$ cat src/rtl/seg_scroll_ctrl.sv
// Scrolling-message driver for a multiplexed N-digit 7-segment display with
// debounced speed/direction/pause buttons and a host-writable pattern buffer.
module seg_scroll_ctrl #(
  parameter int N_DIGITS     = 8,
  parameter int MSG_LEN      = 16,
  parameter int REFRESH_DIV  = 1024,
  parameter int BASE_PERIOD  = 2**22,
  parameter int SPEED_LEVELS = 6,
  parameter int DEBOUNCE     = 2**16,
  parameter int W_LED        = 16
) (
  input  logic                       clk_i,
  input  logic                       rst_i,
  input  logic                       btn_fast_i,
  input  logic                       btn_slow_i,
  input  logic                       btn_dir_i,
  input  logic                       btn_pause_i,
  input  logic                       msg_wr_i,
  input  logic [$clog2(MSG_LEN)-1:0] msg_addr_i,
  input  logic [7:0]                 msg_data_i,
  output logic [N_DIGITS-1:0]        an_o,
  output logic [7:0]                 seg_o,
  output logic [W_LED-1:0]           led_o
);
  localparam int AW = $clog2(MSG_LEN);
  localparam int DW = (N_DIGITS > 1) ? $clog2(N_DIGITS) : 1;
  localparam int LW = (SPEED_LEVELS > 1) ? $clog2(SPEED_LEVELS) : 1;
  localparam int TW = (BASE_PERIOD > 1) ? $clog2(BASE_PERIOD) : 1;
  localparam int RW = (REFRESH_DIV > 1) ? $clog2(REFRESH_DIV) : 1;
  localparam int CW = $clog2(DEBOUNCE + 1);

  // Button index: 0 fast, 1 slow, 2 dir, 3 pause
  logic [3:0]         btn_raw, s1_q, s2_q, stb_q, rel_q;
  logic [3:0][CW-1:0] dcnt_q;

  assign btn_raw = {btn_pause_i, btn_dir_i, btn_slow_i, btn_fast_i};

  always_ff @(posedge clk_i) begin
    if (rst_i) begin
      s1_q   <= '0;
      s2_q   <= '0;
      stb_q  <= '0;
      rel_q  <= '0;
      dcnt_q <= '0;
    end else begin
      s1_q  <= btn_raw;
      s2_q  <= s1_q;
      rel_q <= '0;
      for (int b = 0; b < 4; b++) begin
        if (s2_q[b] == stb_q[b]) begin
          dcnt_q[b] <= '0;
        end else if (dcnt_q[b] == CW'(DEBOUNCE - 1)) begin
          // Accepted change; a 1->0 acceptance raises the release pulse
          dcnt_q[b] <= '0;
          stb_q[b]  <= s2_q[b];
          rel_q[b]  <= stb_q[b];
        end else begin
          dcnt_q[b] <= dcnt_q[b] + CW'(1);
        end
      end
    end
  end

  logic [LW-1:0] lvl_q, lvl_d;
  logic          dir_q, dir_d, pause_q, pause_d;
  logic [AW-1:0] ofs_q, ofs_d, idx;
  logic [TW-1:0] tmr_q, tmr_d;
  logic [TW:0]   per;
  logic          step;
  logic [RW-1:0] ref_q, ref_d;
  logic [DW-1:0] dig_q, dig_d;
  logic [AW:0]   sum;
  logic [N_DIGITS-1:0] an_d;
  logic [W_LED-1:0]    led_d;
  logic [7:0]    mem_q [MSG_LEN];
  logic [N_DIGITS-1:0] an_q;
  logic [7:0]    seg_q;
  logic [W_LED-1:0]    led_q;

  always_comb begin
    lvl_d   = lvl_q;
    dir_d   = dir_q ^ rel_q[2];
    pause_d = pause_q ^ rel_q[3];
    if (rel_q[0] && !rel_q[1] && lvl_q != LW'(SPEED_LEVELS - 1))
      lvl_d = lvl_q + LW'(1);
    else if (rel_q[1] && !rel_q[0] && lvl_q != '0)
      lvl_d = lvl_q - LW'(1);

    per   = (TW+1)'(BASE_PERIOD) >> lvl_q;
    step  = (tmr_q == TW'(per - (TW+1)'(1)));
    tmr_d = step ? '0 : tmr_q + TW'(1);
    if (lvl_d != lvl_q) tmr_d = '0;

    // Step uses the pre-toggle direction
    ofs_d = ofs_q;
    if (step && !pause_q) begin
      if (!dir_q) ofs_d = (ofs_q == AW'(MSG_LEN - 1)) ? '0 : ofs_q + AW'(1);
      else        ofs_d = (ofs_q == '0) ? AW'(MSG_LEN - 1) : ofs_q - AW'(1);
    end

    ref_d = ref_q + RW'(1);
    dig_d = dig_q;
    if (ref_q == RW'(REFRESH_DIV - 1)) begin
      ref_d = '0;
      dig_d = (dig_q == DW'(N_DIGITS - 1)) ? '0 : dig_q + DW'(1);
    end

    sum = {1'b0, ofs_q} + (AW+1)'(dig_q);
    if (sum >= (AW+1)'(MSG_LEN)) sum = sum - (AW+1)'(MSG_LEN);
    idx  = sum[AW-1:0];
    an_d = ~(N_DIGITS'(1) << dig_q);

    led_d = '0;
    led_d[W_LED-1] = pause_q;
    led_d[W_LED-2] = dir_q;
    for (int i = 0; i < SPEED_LEVELS - 1; i++) led_d[i] = (lvl_q > LW'(i));
  end

  always_ff @(posedge clk_i) begin
    if (rst_i) begin
      lvl_q   <= '0;
      dir_q   <= 1'b0;
      pause_q <= 1'b0;
      ofs_q   <= '0;
      tmr_q   <= '0;
      ref_q   <= '0;
      dig_q   <= '0;
      an_q    <= '1;
      seg_q   <= 8'hFF;
      led_q   <= '0;
      for (int i = 0; i < MSG_LEN; i++) mem_q[i] <= 8'hFF;
    end else begin
      lvl_q   <= lvl_d;
      dir_q   <= dir_d;
      pause_q <= pause_d;
      ofs_q   <= ofs_d;
      tmr_q   <= tmr_d;
      ref_q   <= ref_d;
      dig_q   <= dig_d;
      led_q   <= led_d;
      // Anode and segment latch together at the start of each digit slot
      if (ref_q == '0) begin
        an_q  <= an_d;
        seg_q <= mem_q[idx];
      end
      if (msg_wr_i && ({1'b0, msg_addr_i} < (AW+1)'(MSG_LEN)))
        mem_q[msg_addr_i] <= msg_data_i;
    end
  end

  assign an_o  = an_q;
  assign seg_o = seg_q;
  assign led_o = led_q;
endmodule
$ cat config.mk
export PLATFORM = ihp-sg13g2
export DESIGN_NAME = seg_scroll_ctrl
export DESIGN_NICKNAME = d
export VERILOG_FILES = /design/src/rtl/seg_scroll_ctrl.sv
export SDC_FILE = /design/constraint.sdc
export NUM_CORES = 1
export LEC_CHECK = 0
export BUFFER_PORTS_ARGS = -buffer_cell sg13g2_buf_1
export CAP_MARGIN = 20
export CORE_ASPECT_RATIO = 0.75
export CORE_MARGIN = 22
export CORE_UTILIZATION = 31
export CTS_CLUSTER_DIAMETER = 100
export DETAILED_ROUTE_END_ITERATION = 16
export MAX_ROUTING_LAYER = Metal4
export PLACE_DENSITY = 0.59
export SYNTH_ARGS = -nofsm -noshare
export SYNTH_HDL_FRONTEND = slang
export SYNTH_SLANG_ARGS = --single-unit
$ cat constraint.sdc
create_clock -name clk_i -period 2.8 [get_ports clk_i]
set_clock_uncertainty 0.2 [all_clocks]
set_input_delay 0.28 -clock clk_i [delete_from_list [all_inputs] [get_ports clk_i]]
set_output_delay 0.28 -clock clk_i [all_outputs]
set_load 0.005 [all_outputs]
==> results of run 1 <==
## sequential cells by signal, indices dropped and copies added (netlist names)
signal,count
lvl_q,3
pause_q,1
dcnt_q,68
s1_q,4
mem_q,128
dir_q,1
led_o,7
seg_o,8
ref_q,10
stb_q,4
rel_q,4
tmr_q,22
ofs_q,4
s2_q,4
an_o,8
dig_q,3
## through the flow
stage / utilization (%) / setup WS (ns) / instances / hold WS, ns
3_5_place_dp: 34.2 / 0.632 / 1668 / 0.0529
2_1_floorplan: - / 1.11 / 1634 / 0.0464
5_1_grt: 37.2 / 0.435 / 1724 / 0.0585
6_report: 37.2 / 0.656 / 1724 / 0.0583
4_1_cts: 37.2 / 0.617 / 1724 / 0.0369
3_3_place_gp: 34.2 / 0.639 / 1668 / 0.0503
## synth_stat cells (7+ instances only)
library cell | number | area (sq um)
nor2b_1 | 25 | 227
nand3b_1 | 8 | 102
and4_1 | 11 | 160
xnor2_1 | 50 | 726
buf_1 | 107 | 777
and2_1 | 16 | 145
and3_1 | 8 | 102
nor3_1 | 155 | 1410
mux2_1 | 12 | 218
xor2_1 | 54 | 784
mux4_1 | 30 | 1140
nand4_1 | 33 | 359
a21oi_1 | 144 | 1310
nand2_1 | 48 | 348
nand2b_1 | 25 | 227
nor4_1 | 10 | 109
nor4_2 | 7 | 152
or4_1 | 9 | 131
nand3_1 | 44 | 399
dfrbpq_1 | 279 | 13700
nor2_1 | 132 | 958
buf_2 | 19 | 172
inv_1 | 37 | 201
o21ai_1 | 49 | 445
## cells in the final DEF (no fill, tap or decap), types with 10 or more instances in the layout
master,n
a21oi_1,144
and2_1,16
and4_1,11
buf_1,163
buf_16,49
dfrbpq_1,279
inv_1,38
mux2_1,12
mux4_1,30
nand2_1,48
nand2b_1,25
nand3_1,44
nand4_1,33
nor2_1,132
nor2b_1,25
nor3_1,155
nor4_1,10
o21ai_1,49
tiehi,279
xnor2_1,50
xor2_1,54
## tightest hold or removal path, cell delays in order
cell     delay, ns
buf_1         0.05
inv_1         0.08
a21oi_1       0.07
## cells by family (layout without fill, tap and decap cells)
| group | after synthesis | after routing | share of synthesized area (%) |
|---|---|---|---|
| multiplexers | 42 | 42 | 5.50 |
| AO/OA/AOI/OAI | 208 | 208 | 7.87 |
| AND/OR/NAND/NOR | 544 | 544 | 20.2 |
| buffers and inverters | 169 | 259 | 5.03 |
| XOR/XNOR | 104 | 104 | 6.10 |
| flip-flops | 279 | 279 | 55.3 |
| other | 2 | 288 | 0.0587 |
## layout make-up
| class | count | area share, % |
|---|---|---|
| repair buffers | 171 | 4.43 |
| clock buffers | 49 | 7.59 |
| flip-flops and latches | 279 | 46.6 |
| multi-input cells | 898 | 33.5 |
| tie cells | 288 | 7.13 |
| clock inverters | 1 | 0.0186 |
| inverters | 38 | 0.725 |
## where the power goes
part | internal, mW | total [mW] | switching [mW]
registers | 5.18 | 5.20 | 0.0241
logic | 0.0678 | 0.234 | 0.166
clock network | 2.54 | 3.77 | 1.23
total | 7.79 | 9.21 | 1.42
## worst paths after layout
kind                 end  cells past startpoint
max             seg_o[1]                      7
min          mem_q[5][1]                      3
min reg2reg      s2_q[1]                      1
max reg2reg     seg_o[1]                      7
## per-layer routing
metal / vias up / wire length, um
Metal5: - / 0
Metal4: 0 / 602
Metal3: 112 / 19500
Metal2: 4449 / 23100
Metal1: 5374 / -
==> impl.org, run 1 <==
** Run status
- The run finished with clean final reports.

** Detailed routing
- The routed layout has 9,935 vias.
- Initial DRT Pass Iterations :: 4
- Total Wirelength :: 43,200 um
- In this run, the number of DRC markers left after iteration 0 of detailed routing was 415.
- After detailed routing, the number of remaining DRC violations is 0.
- Routed Antenna Nets :: 0
- In the routed layout, each cell is associated on average with a via count of 5.76.
- Dividing the detail-routed wire length by the instance count gives 25.1 um.

** Clocking
- Quantity of hold-fixing buffers added after cts :: 6
- Number of buffers added for setup after CTS :: 0
- The tree is rooted in a buf_16.
- Clock-pin slew was measured on the worst setup and hold paths at 0.02 ns.
- Post-CTS repair changed the size of 0 cells.
- H-Tree Level Count :: 3
- Number of clock buffers inserted by TritonCTS :: 44
- Sink Count :: 279
- CTS tree :: done
- Clock Latency Late Sink :: 0.26 ns
- Clock buffer depth :: 3

** Setup path
- Critical path's slowest cell :: xor2_1
- Setup slack on the worst reg-to-reg path comes out at 0.66 ns.
- Worst EP arrival :: 2.09 ns
- R2R Path Start :: dig_q[0]
- Source of the critical timing path :: dig_q[0]
- Biggest cell delay along the critical path :: 0.43 ns
- Family with the most delay on the worst path :: simple AND/OR/NAND/NOR gates
- Buf/Inv on CP :: 1
- List of cells traversed by the critical path :: and2_1, xor2_1, buf_1, mux4_1, o21ai_1, a21oi_1, or4_1
- The setup path with the least slack is of type register to register.
- Endpoint required time on the critical path :: 2.74 ns
- Endpoint kind of the worst setup timing path :: register
- STA classifies the critical path startpoint as a register.
- Along the worst path, the maximum fanout reaches 8.

** STA
- The number of max-fanout violations in the final report came to 0.
- In the final timing run, aggregate negative setup slack is 0 ns.
- Fmax :: 0.466 GHz
- Setup violations remaining at the end of the flow were counted as 0.
- The worst path uses 76.6% of the clock period.
- RSZ-0062 raised after global routing :: false
- The final count of pins violating max slew is 0.
- Measured against its own limit, the worst slew margin works out to 78.8%.
- Shortest period the worst path allows :: 2.14 ns
- Worst Tran Pin Value :: 0.531 ns
- The number of endpoints with negative hold slack in the final report was 0.

** Cells and area
- Register Area :: 13,700 sq um
- Once layout is done, the placed cells without fillers occupy 29,300 sq um.
- The area growth from synthesis to layout is 18.5%.
- The repair_antennas step left the layout with diodes totalling 0.
- Of the cells placed in the final design, the portion with a size suffix greater than 1 is 3.71%.
- In the final layout, the multi-input gates occupy 9800 sq um.
- After filler insertion, the fill cell instance count of the layout stands at 4,888.
- The final layout contains 1,739 nets.

** Yosys
- Combined area of all synthesized cells :: 24,700 sq um
- Synthesis Warnings :: 1
- After synthesis the netlist holds a flip-flop and latch count of 279.
- Among all flip-flop cells after synthesis, the most frequent one is dfrbpq_1.
- After technology mapping, the gate count stands at 1,348.
- A synthesized cell averages 18.3 sq um.
- The number of different library cells used by synthesis comes to 36.
- For this run, the register share of the synthesized area comes to 55.3%.

** Floorplanning
- Tap cell instance count :: 0
- Initial standard-cell utilization of the core :: 31.4%
- The die covers 107,000 sq um.
- Core outline area :: 78,800 sq um
- Top-level port count :: 51
- The die is 370 um wide.
- After floorplanning, the core was divided into 64 placement rows.
- Die Y-Extent :: 289 um

** GRT
- Maximum number of pins on one net before global-route repair :: 9
- Layer with the highest usage after global routing :: Metal2
- Vias in the first global route :: 10,500
- The initial antenna violation count came to 0.
- For this run the aggregate overflow at the end of global routing stands at 0.
- Overall routing resource usage :: 7.26%
- Metal3 demand-to-capacity share in global routing :: 8.63%
- Routing usage on Metal4 :: 0%
- The first global-routing pass estimated 68,500 um of wire.
- Metal2 Usage GRT :: 12.8%

** Pwr
- Power per unit of standard cell area :: 314 nW/um^2
- Maximum vdd drop :: 4.00 mV
- Sum of internal, switching and leakage power :: 9.21 mW
- Static leakage power :: 3240 nW

** Place
- At the end of routability-driven placement, the weighted congestion stood at 0.569.
- Placed cell area :: 27,000 sq um
- Detailed Place HPWL :: 32,900 um
- During placement, the flow inserted port buffers numbering 41.

** Worst hold path
- Worst min path class :: input pin to register
- Launch point of the worst hold path :: msg_data_i[1]

** Run
- Count of maximum capacitance violations :: 0
Note: power is estimated with default switching activity, not from simulation.
==> inputs of run 2 (changes only) <==
Settings changed: PLACE_DENSITY 0.59 to 0.6.
Clock period 2.8 ns to 1.7 ns, I/O delays scaled along.
==> run 2 against run 1 <==
  * Maximum frequency is 32% higher
  * Register-to-register slack worse by 0.58 ns
  * Final cell count is 3.1% higher
  * Largest power group unchanged
  * Highest routed layer unchanged
==> impl.org, run 2 (synthesized netlist as in run 1, its figures left out) <==
** Setup path
- Endpoint required time on the critical path :: 1.64 ns
- Along the worst path, the maximum fanout reaches 8.
- Endpoint kind of the worst setup timing path :: register
- Type of the setup path with the least slack :: register to register
- Worst EP arrival :: 1.56 ns
- The number of cells on the worst reg-to-reg path is 8.
- Startpoint kind of the worst setup timing path :: register

** Cells and area
- Register bank with the most flops :: mem_q
- After routing the design area is 30,000 sq um.
- Largest registers :: mem_q (128), dcnt_q (68), tmr_q (22)
- The top cell types in the final layout, fill and taps aside, are tiehi, dfrbpq_1, buf_1, nor3_1, a21oi_1.
- Number of flip-flops in the largest register :: 128
- Footprint of the multi-input gates :: 9830 sq um
- Share of layout cells above drive strength 1 :: 5.74%
- Register Area :: 13,700 sq um
- Fill cells in the final layout number 4,894.
- Most frequent standard cell in the layout excluding fill and tap cells :: tiehi
- Count of antenna diodes in the layout :: 0
- P&R area growth vs syn :: 21.3%
- In the final design database the tool counted 1,792 nets.

** STA
- Post-route fraction of the period consumed by the critical path :: 95.4%
- RSZ-0062 raised after global routing :: true
- Worst Tran Pin Value :: 0.398 ns
- The number of max-fanout violations in the final report came to 0.
- Hold is met by 0.0546 ns.
- Worst-case headroom to the max-slew limit :: 84.1%
- Setup violations remaining at the end of the flow were counted as 0.
- Number of pins with negative max-slew slack in the final report :: 0
- Setup Total Neg Slack :: 0 ns
- Shortest period the worst path allows :: 1.62 ns
- The number of endpoints with negative hold slack in the final report was 0.
- Worst-case setup margin in the final layout :: 0.0778 ns
- Fmax :: 0.616 GHz

** GRT
- Global routing finished with a remaining overflow of 0.
- Global routing used 7.13% of the available tracks across all layers.
- Vias in the first global route :: 10,600
- Antenna violations before repair :: 0
- First-pass GRT wire length :: 67,800 um
- Maximum number of pins on one net before global-route repair :: 9

** Floorplanning
- The die is 370 um wide.
- Pin placement for this block handled 51 I/O pins.
- In this run the standard cell core region covers 78,800 sq um.
- For this configuration, the core starts out at a cell density of 31.4%.
- The flow inserted 0 tap cells.
- FP Rows :: 64
- The floorplan step set the die height to 289 um.
- The die covers 107,000 sq um.

** Clocking
- Clock-pin slew was measured on the worst setup and hold paths at 0.02 ns.
- TritonCTS built the clock tree.
- Buffer type at the clock tree root :: buf_16
- Clock latency on the worst-skew pair, taken at its later pin, is 0.26 ns.
- Clock buffer depth :: 3
- H-Tree Level Count :: 3
- Sink Count :: 279
- TritonCTS created 44 clock buffers.

** Pwr
- Power per unit of standard cell area :: 505 nW/um^2
- Switching power as a share of total power :: 15.2%
- For this design the static power due to leakage is 3200 nW.
- Sum of internal, switching and leakage power :: 15.1 mW
- Fraction of power consumed by combinational cells :: 2.5%
- Sequential cell fraction of total power :: 56.6%
- In this run the power spent charging and discharging nets is 2.29 mW.
- Part of the power in the clock network :: 40.9%
- Cell Int Power :: 12.8 mW
- Maximum vdd drop :: 12.1 mV

** Worst hold path
- Counting instances, the worst hold path has a depth of 1.
- The min-delay analysis places its worst path in the category register to register.

** Place
- The congestion estimate from routability-driven global placement came to 0.554.
- Setup slack after placement :: -0.00101 ns
- Placed cell area :: 27,400 sq um
- I/O Buffers :: 41
- After legalization and detailed placement, the total HPWL measured 32,400 um.

** Detailed routing
- Vias per std cell :: 5.63
- The routed layout has 10,000 vias.
- Detailed-route wire length per cell :: 23.9 um
- DRC violation total after the first TritonRoute iteration :: 428
- For this block, the routed nets add up to 42,500 um of wire.
- Number of design rule violations left after detail routing :: 0
- The pre-antenna-repair detailed-routing pass consisted of 4 iterations.
- Routed Antenna Nets :: 0

** Run
- Count of maximum capacitance violations :: 0

** Run status
- The flow ran to the end, and the final reports show no timing, DRC or antenna violations.
## run 2: cell count changes in the layout (fill, tap and decap cells not counted), sizes merged
cell | previous run | this run
dlygate4sd3 | 6 | 10
buf | 214 | 263
## run 2: critical path, stage by stage (launching register included)
cell,delay (ns)
dfrbpq_1,0.21
and4_1,0.18
buf_1,0.12
and4_2,0.23
nand4_1,0.16
nor4_2,0.15
buf_1,0.12
buf_8,0.09
nor3_1,0.04
## run 2: path summary, 6_finish.rpt
path | from | slack [ns] | to
max reg2reg | tmr_q[1] | 0.08 | tmr_q[17]
min | s1_q[0] | 0.05 | s2_q[0]
max | tmr_q[1] | 0.08 | tmr_q[17]
min reg2reg | s1_q[0] | 0.05 | s2_q[0]
## run 2: per-stage QoR
stage,instances,util (%)
after global placement,1705,34.8
after global routing,1777,38.1
after detailed placement,1705,34.8
after floorplan,1634,-
after CTS,1765,37.8
final,1777,38.1
## run 2: power groups by stage
stage          registers [mW]  clock network, mW  logic (mW)
2_1_floorplan            8.61                  0       0.256
3_3_place_gp             8.63                  0       0.360
3_5_place_dp             8.63                  0       0.362
4_1_cts                  8.57               6.28       0.378
5_1_grt                  8.57               6.51       0.442
6_report                 8.57               6.19       0.385
## run 2: timing repair
action	in CTS	in global routing
endpoints found under the hold margin	20	0
setup buffers	0	12
pin swaps	1	16
cloned	0	0
hold buffers	10	0
setup endpoints to repair	11	48
gates resized for setup	1	23
## run 2: final cells by class
class,instances,area share [%]
inverter,38,0.708
multi-input combinational,898,32.8
clock inverter,1,0.0181
clock buffer,49,7.41
tie,288,6.97
sequential,279,45.6
timing repair buffer,224,6.54
## run 2: layer usage
| layer | global-route usage [%] | vias to the layer above | routed length, um |
|---|---|---|---|
| Metal5 | - | - | 0 |
| Metal4 | 0 | 0 | 785 |
| Metal3 | 8.53 | 109 | 18800 |
| Metal2 | 12.5 | 4407 | 22900 |
| Metal1 | - | 5484 | - |
==> inputs of run 3 (changes only) <==
Settings changed: CAP_MARGIN 20 to not set, PLACE_DENSITY 0.6 to not set.
==> run 3 against run 2 <==
  * Via count increased by 2.4%
  * Maximum frequency decreased by 1.2%
  * Global-route usage increased by 0.063 points
  * Critical endpoint is now tmr_q[4]
  * Highest routed layer unchanged
  * Largest cell class unchanged
  * Sequential share of layout area about the same
  * Register-to-register slack got worse by 0.02 ns
  * Non-clock buffer count increased by 5
  * Design area decreased by 0.11%
  * Die area unchanged
  * Combinational power increased by 2%
  * Clock-buffer cell count unchanged
  * Total power increased by 0.22%
  * Final cell count increased by 0.28%
==> impl.org, run 3 (synthesized netlist as in run 1, its figures left out) <==
** Pwr
- VDD sags by at most 5.97 mV.
- Static leakage power :: 3220 nW
- Dividing total power by cell area gives a power density of 506 nW/um^2.

** Detailed routing
- The first detailed-routing pass took 4 iterations.
- Vias after detailed routing :: 10,200
- Number of design rule violations left after detail routing :: 0
- Summed over all nets, wire length on Metal4 after detailed routing comes to 934 um.
- Using the TritonRoute via totals, the vias-per-cell ratio works out to 5.74.
- Dividing the detail-routed wire length by the instance count gives 24.0 um.
- Routed Antenna Nets :: 0
- Metal2 Routed Length :: 22,900 um
- Sum of Metal3 wire segment lengths after detailed routing :: 19,000 um
- For this block, the routed nets add up to 42,800 um of wire.
- DRC violation total after the first TritonRoute iteration :: 455

** Floorplanning
- Chip width :: 370 um
- From bottom edge to top edge, the die measures 289 um.
- FP Rows :: 64
- The core region is 78,800 sq um.
- The design received a total of 0 well taps at floorplan.
- The floorplan step defined a die boundary enclosing 107,000 sq um.
- The initial utilization of the core area, before any placement, comes to 31.4%.
- 51 I/O pins were placed.

** Place
- The HPWL after detailed placement is 33,000 um.
- Final weighted congestion in routability-driven placement :: 0.571
- Input and output buffers added on the ports amount to 41.

** STA
- Final setup violating endpoints :: 0
- The number of endpoints with negative hold slack in the final report was 0.
- The number of max-fanout violations in the final report came to 0.
- In the finished design, the share of the clock period the worst path needs comes to 96.6%.
- At the pin with the least slew margin, the transition time is 0.429 ns.
- Final hold analysis gives a worst-case slack of 0.0441 ns.
- Timing would allow up to 0.609 GHz.
- Shortest period the worst path allows :: 1.64 ns
- The final count of pins violating max slew is 0.
- Worst-case headroom to the max-slew limit :: 82.9%
- After routing, the total negative slack on setup checks comes to 0 ns.
- Setup repair after global routing could not meet its margin everywhere.

** Cells and area
- P&R area growth vs syn :: 21.2%
- Filler cell count in the final layout :: 4,823
- The net count of the finished layout is 1,797.
- The library cell used most frequently in the layout, excluding fill and tap cells, is tiehi.
- Most frequent cells in the layout :: tiehi, dfrbpq_1, buf_1, nor3_1, a21oi_1
- Register bank with the most flops :: mem_q
- The register with the most flip-flops in the layout has 128 of them.
- Cells with a size suffix above 1 make up 5.72% of the layout.
- The largest registers in the layout are mem_q (128), dcnt_q (68), tmr_q (22).
- 0 antenna diodes ended up in the layout.

** GRT
- The number of global-route vias before repair was 10,800.
- After global routing the overflow that remains totals 0.
- Across every metal layer, demand over resource in global routing totals 7.19%.
- Entering global routing, the biggest net connects 9 pins.
- The first global-routing pass estimated 68,700 um of wire.
- Antenna violations before repair :: 0

** Setup path
- R2R Path Start :: lvl_q[1]
- The most critical setup path has its endpoint at tmr_q[4].
- For the worst flop-to-flop path, the logic depth is 8.
- The setup path with the least slack is of type register to register.
- Critical path's slowest cell :: dfrbpq_1
- Startpoint kind of the worst setup timing path :: register
- Walking the worst path, the cells encountered are buf_1, xnor2_1, a21oi_1, a221oi_1, a21o_2, nor4_2, buf_2, nor3_1.
- At the worst endpoint, the arrival time is 1.58 ns.
- The critical path starts at lvl_q[1].
- Along the worst path, the maximum fanout reaches 8.
- Biggest cell delay along the critical path :: 0.25 ns
- Endpoint required time on the critical path :: 1.64 ns
- The worst register-to-register path ends at tmr_q[4].
- Register-to-register path setup slack :: 0.06 ns
- STA classifies the critical path endpoint as a register.

** Clocking
- Register clock-pin slew on the reported worst setup and hold paths :: 0.02 ns
- CTS tree :: done
- Buffers inserted during clock tree synthesis total 44.
- Clock Latency Late Sink :: 0.27 ns
- H-Tree Level Count :: 3
- Clock buffer depth :: 3
- Buffer type at the clock tree root :: buf_16
- Sink Count :: 279

** Run
- The tool flagged a number of max-cap violations equal to 0.

** Run status
- Result of the run :: finished clean

** Worst hold path
- Worst min path class :: input pin to register
[run 3: cell types whose count changed in the layout (fill, tap and decap cells not counted), moves of 2 or more]
cell           change
buf_2              +9
buf_8              -3
dfrbpq_1           +3
dfrbpq_2           -3
buf_1              +2
dlygate4sd3_1      -2
[run 3: stage by stage]
step	instances	setup WS, ns	util, %	instance area, sq um	power (mW)
final	1782	0.0580	38.0	30000	15.2
after global routing	1782	-0.0180	38.0	30000	15.5
after CTS	1777	0.00263	37.9	29900	15.2
after detailed placement	1719	-0.0180	34.9	27500	9.00
after global placement	1719	0.0616	34.9	27500	8.99
after floorplan	1634	0.0130	-	26800	8.87
[run 3: worst min-delay path by stage]
stage	from	endpoint	slack [ns]	cells after the start
after CTS	rst_i	led_o[15]	0.03	3
after floorplan	s1_q[0]	s2_q[0]	0.05	1
final	rst_i	led_o[15]	0.04	3
after global placement	s1_q[0]	s2_q[0]	0.05	1
after detailed placement	s1_q[0]	s2_q[0]	0.05	1
after global routing	rst_i	led_o[15]	0.05	3
[run 3: area by class of cell]
type	count	area [sq um]	area share, %
clock buffer	49	2220	7.42
multi-input combinational	898	9820	32.8
timing repair buffer	229	1940	6.47
sequential	279	13700	45.6
inverter	38	212	0.708
clock inverter	1	5.44	0.0182
tie	288	2090	6.98
[run 3: layer usage]
layer	GRT usage, %	share of wire [%]
Metal5	-	0
Metal4	0.0395	2.2
Metal3	8.54	44
Metal2	12.6	54
[run 3: report_power, final]
part	switching, mW	total (mW)	internal [mW]
sequential	0.0374	8.57	8.53
combinational	0.269	0.393	0.125
clock	2.02	6.22	4.19
total	2.33	15.2	12.8
[run 3: critical path, delay by kind of cell (launching register included)]
| family | cells | cell delay, ns |
|---|---|---|
| buffers and inverters | 2 | 0.30 |
| AND/OR/NAND/NOR | 2 | 0.25 |
| XOR/XNOR | 1 | 0.09 |
| AO/OA/AOI/OAI | 3 | 0.43 |
| flip-flops | 1 | 0.25 |
[run 3: what timing repair did]
action | 4_1_cts | 5_1_grt
hold buffers | 8 | 0
pin swaps | 2 | 7
endpoints found under the hold margin | 8 | 0
endpoints found under the setup margin | 2 | 44
gates resized for setup | 1 | 14
setup buffers | 0 | 5
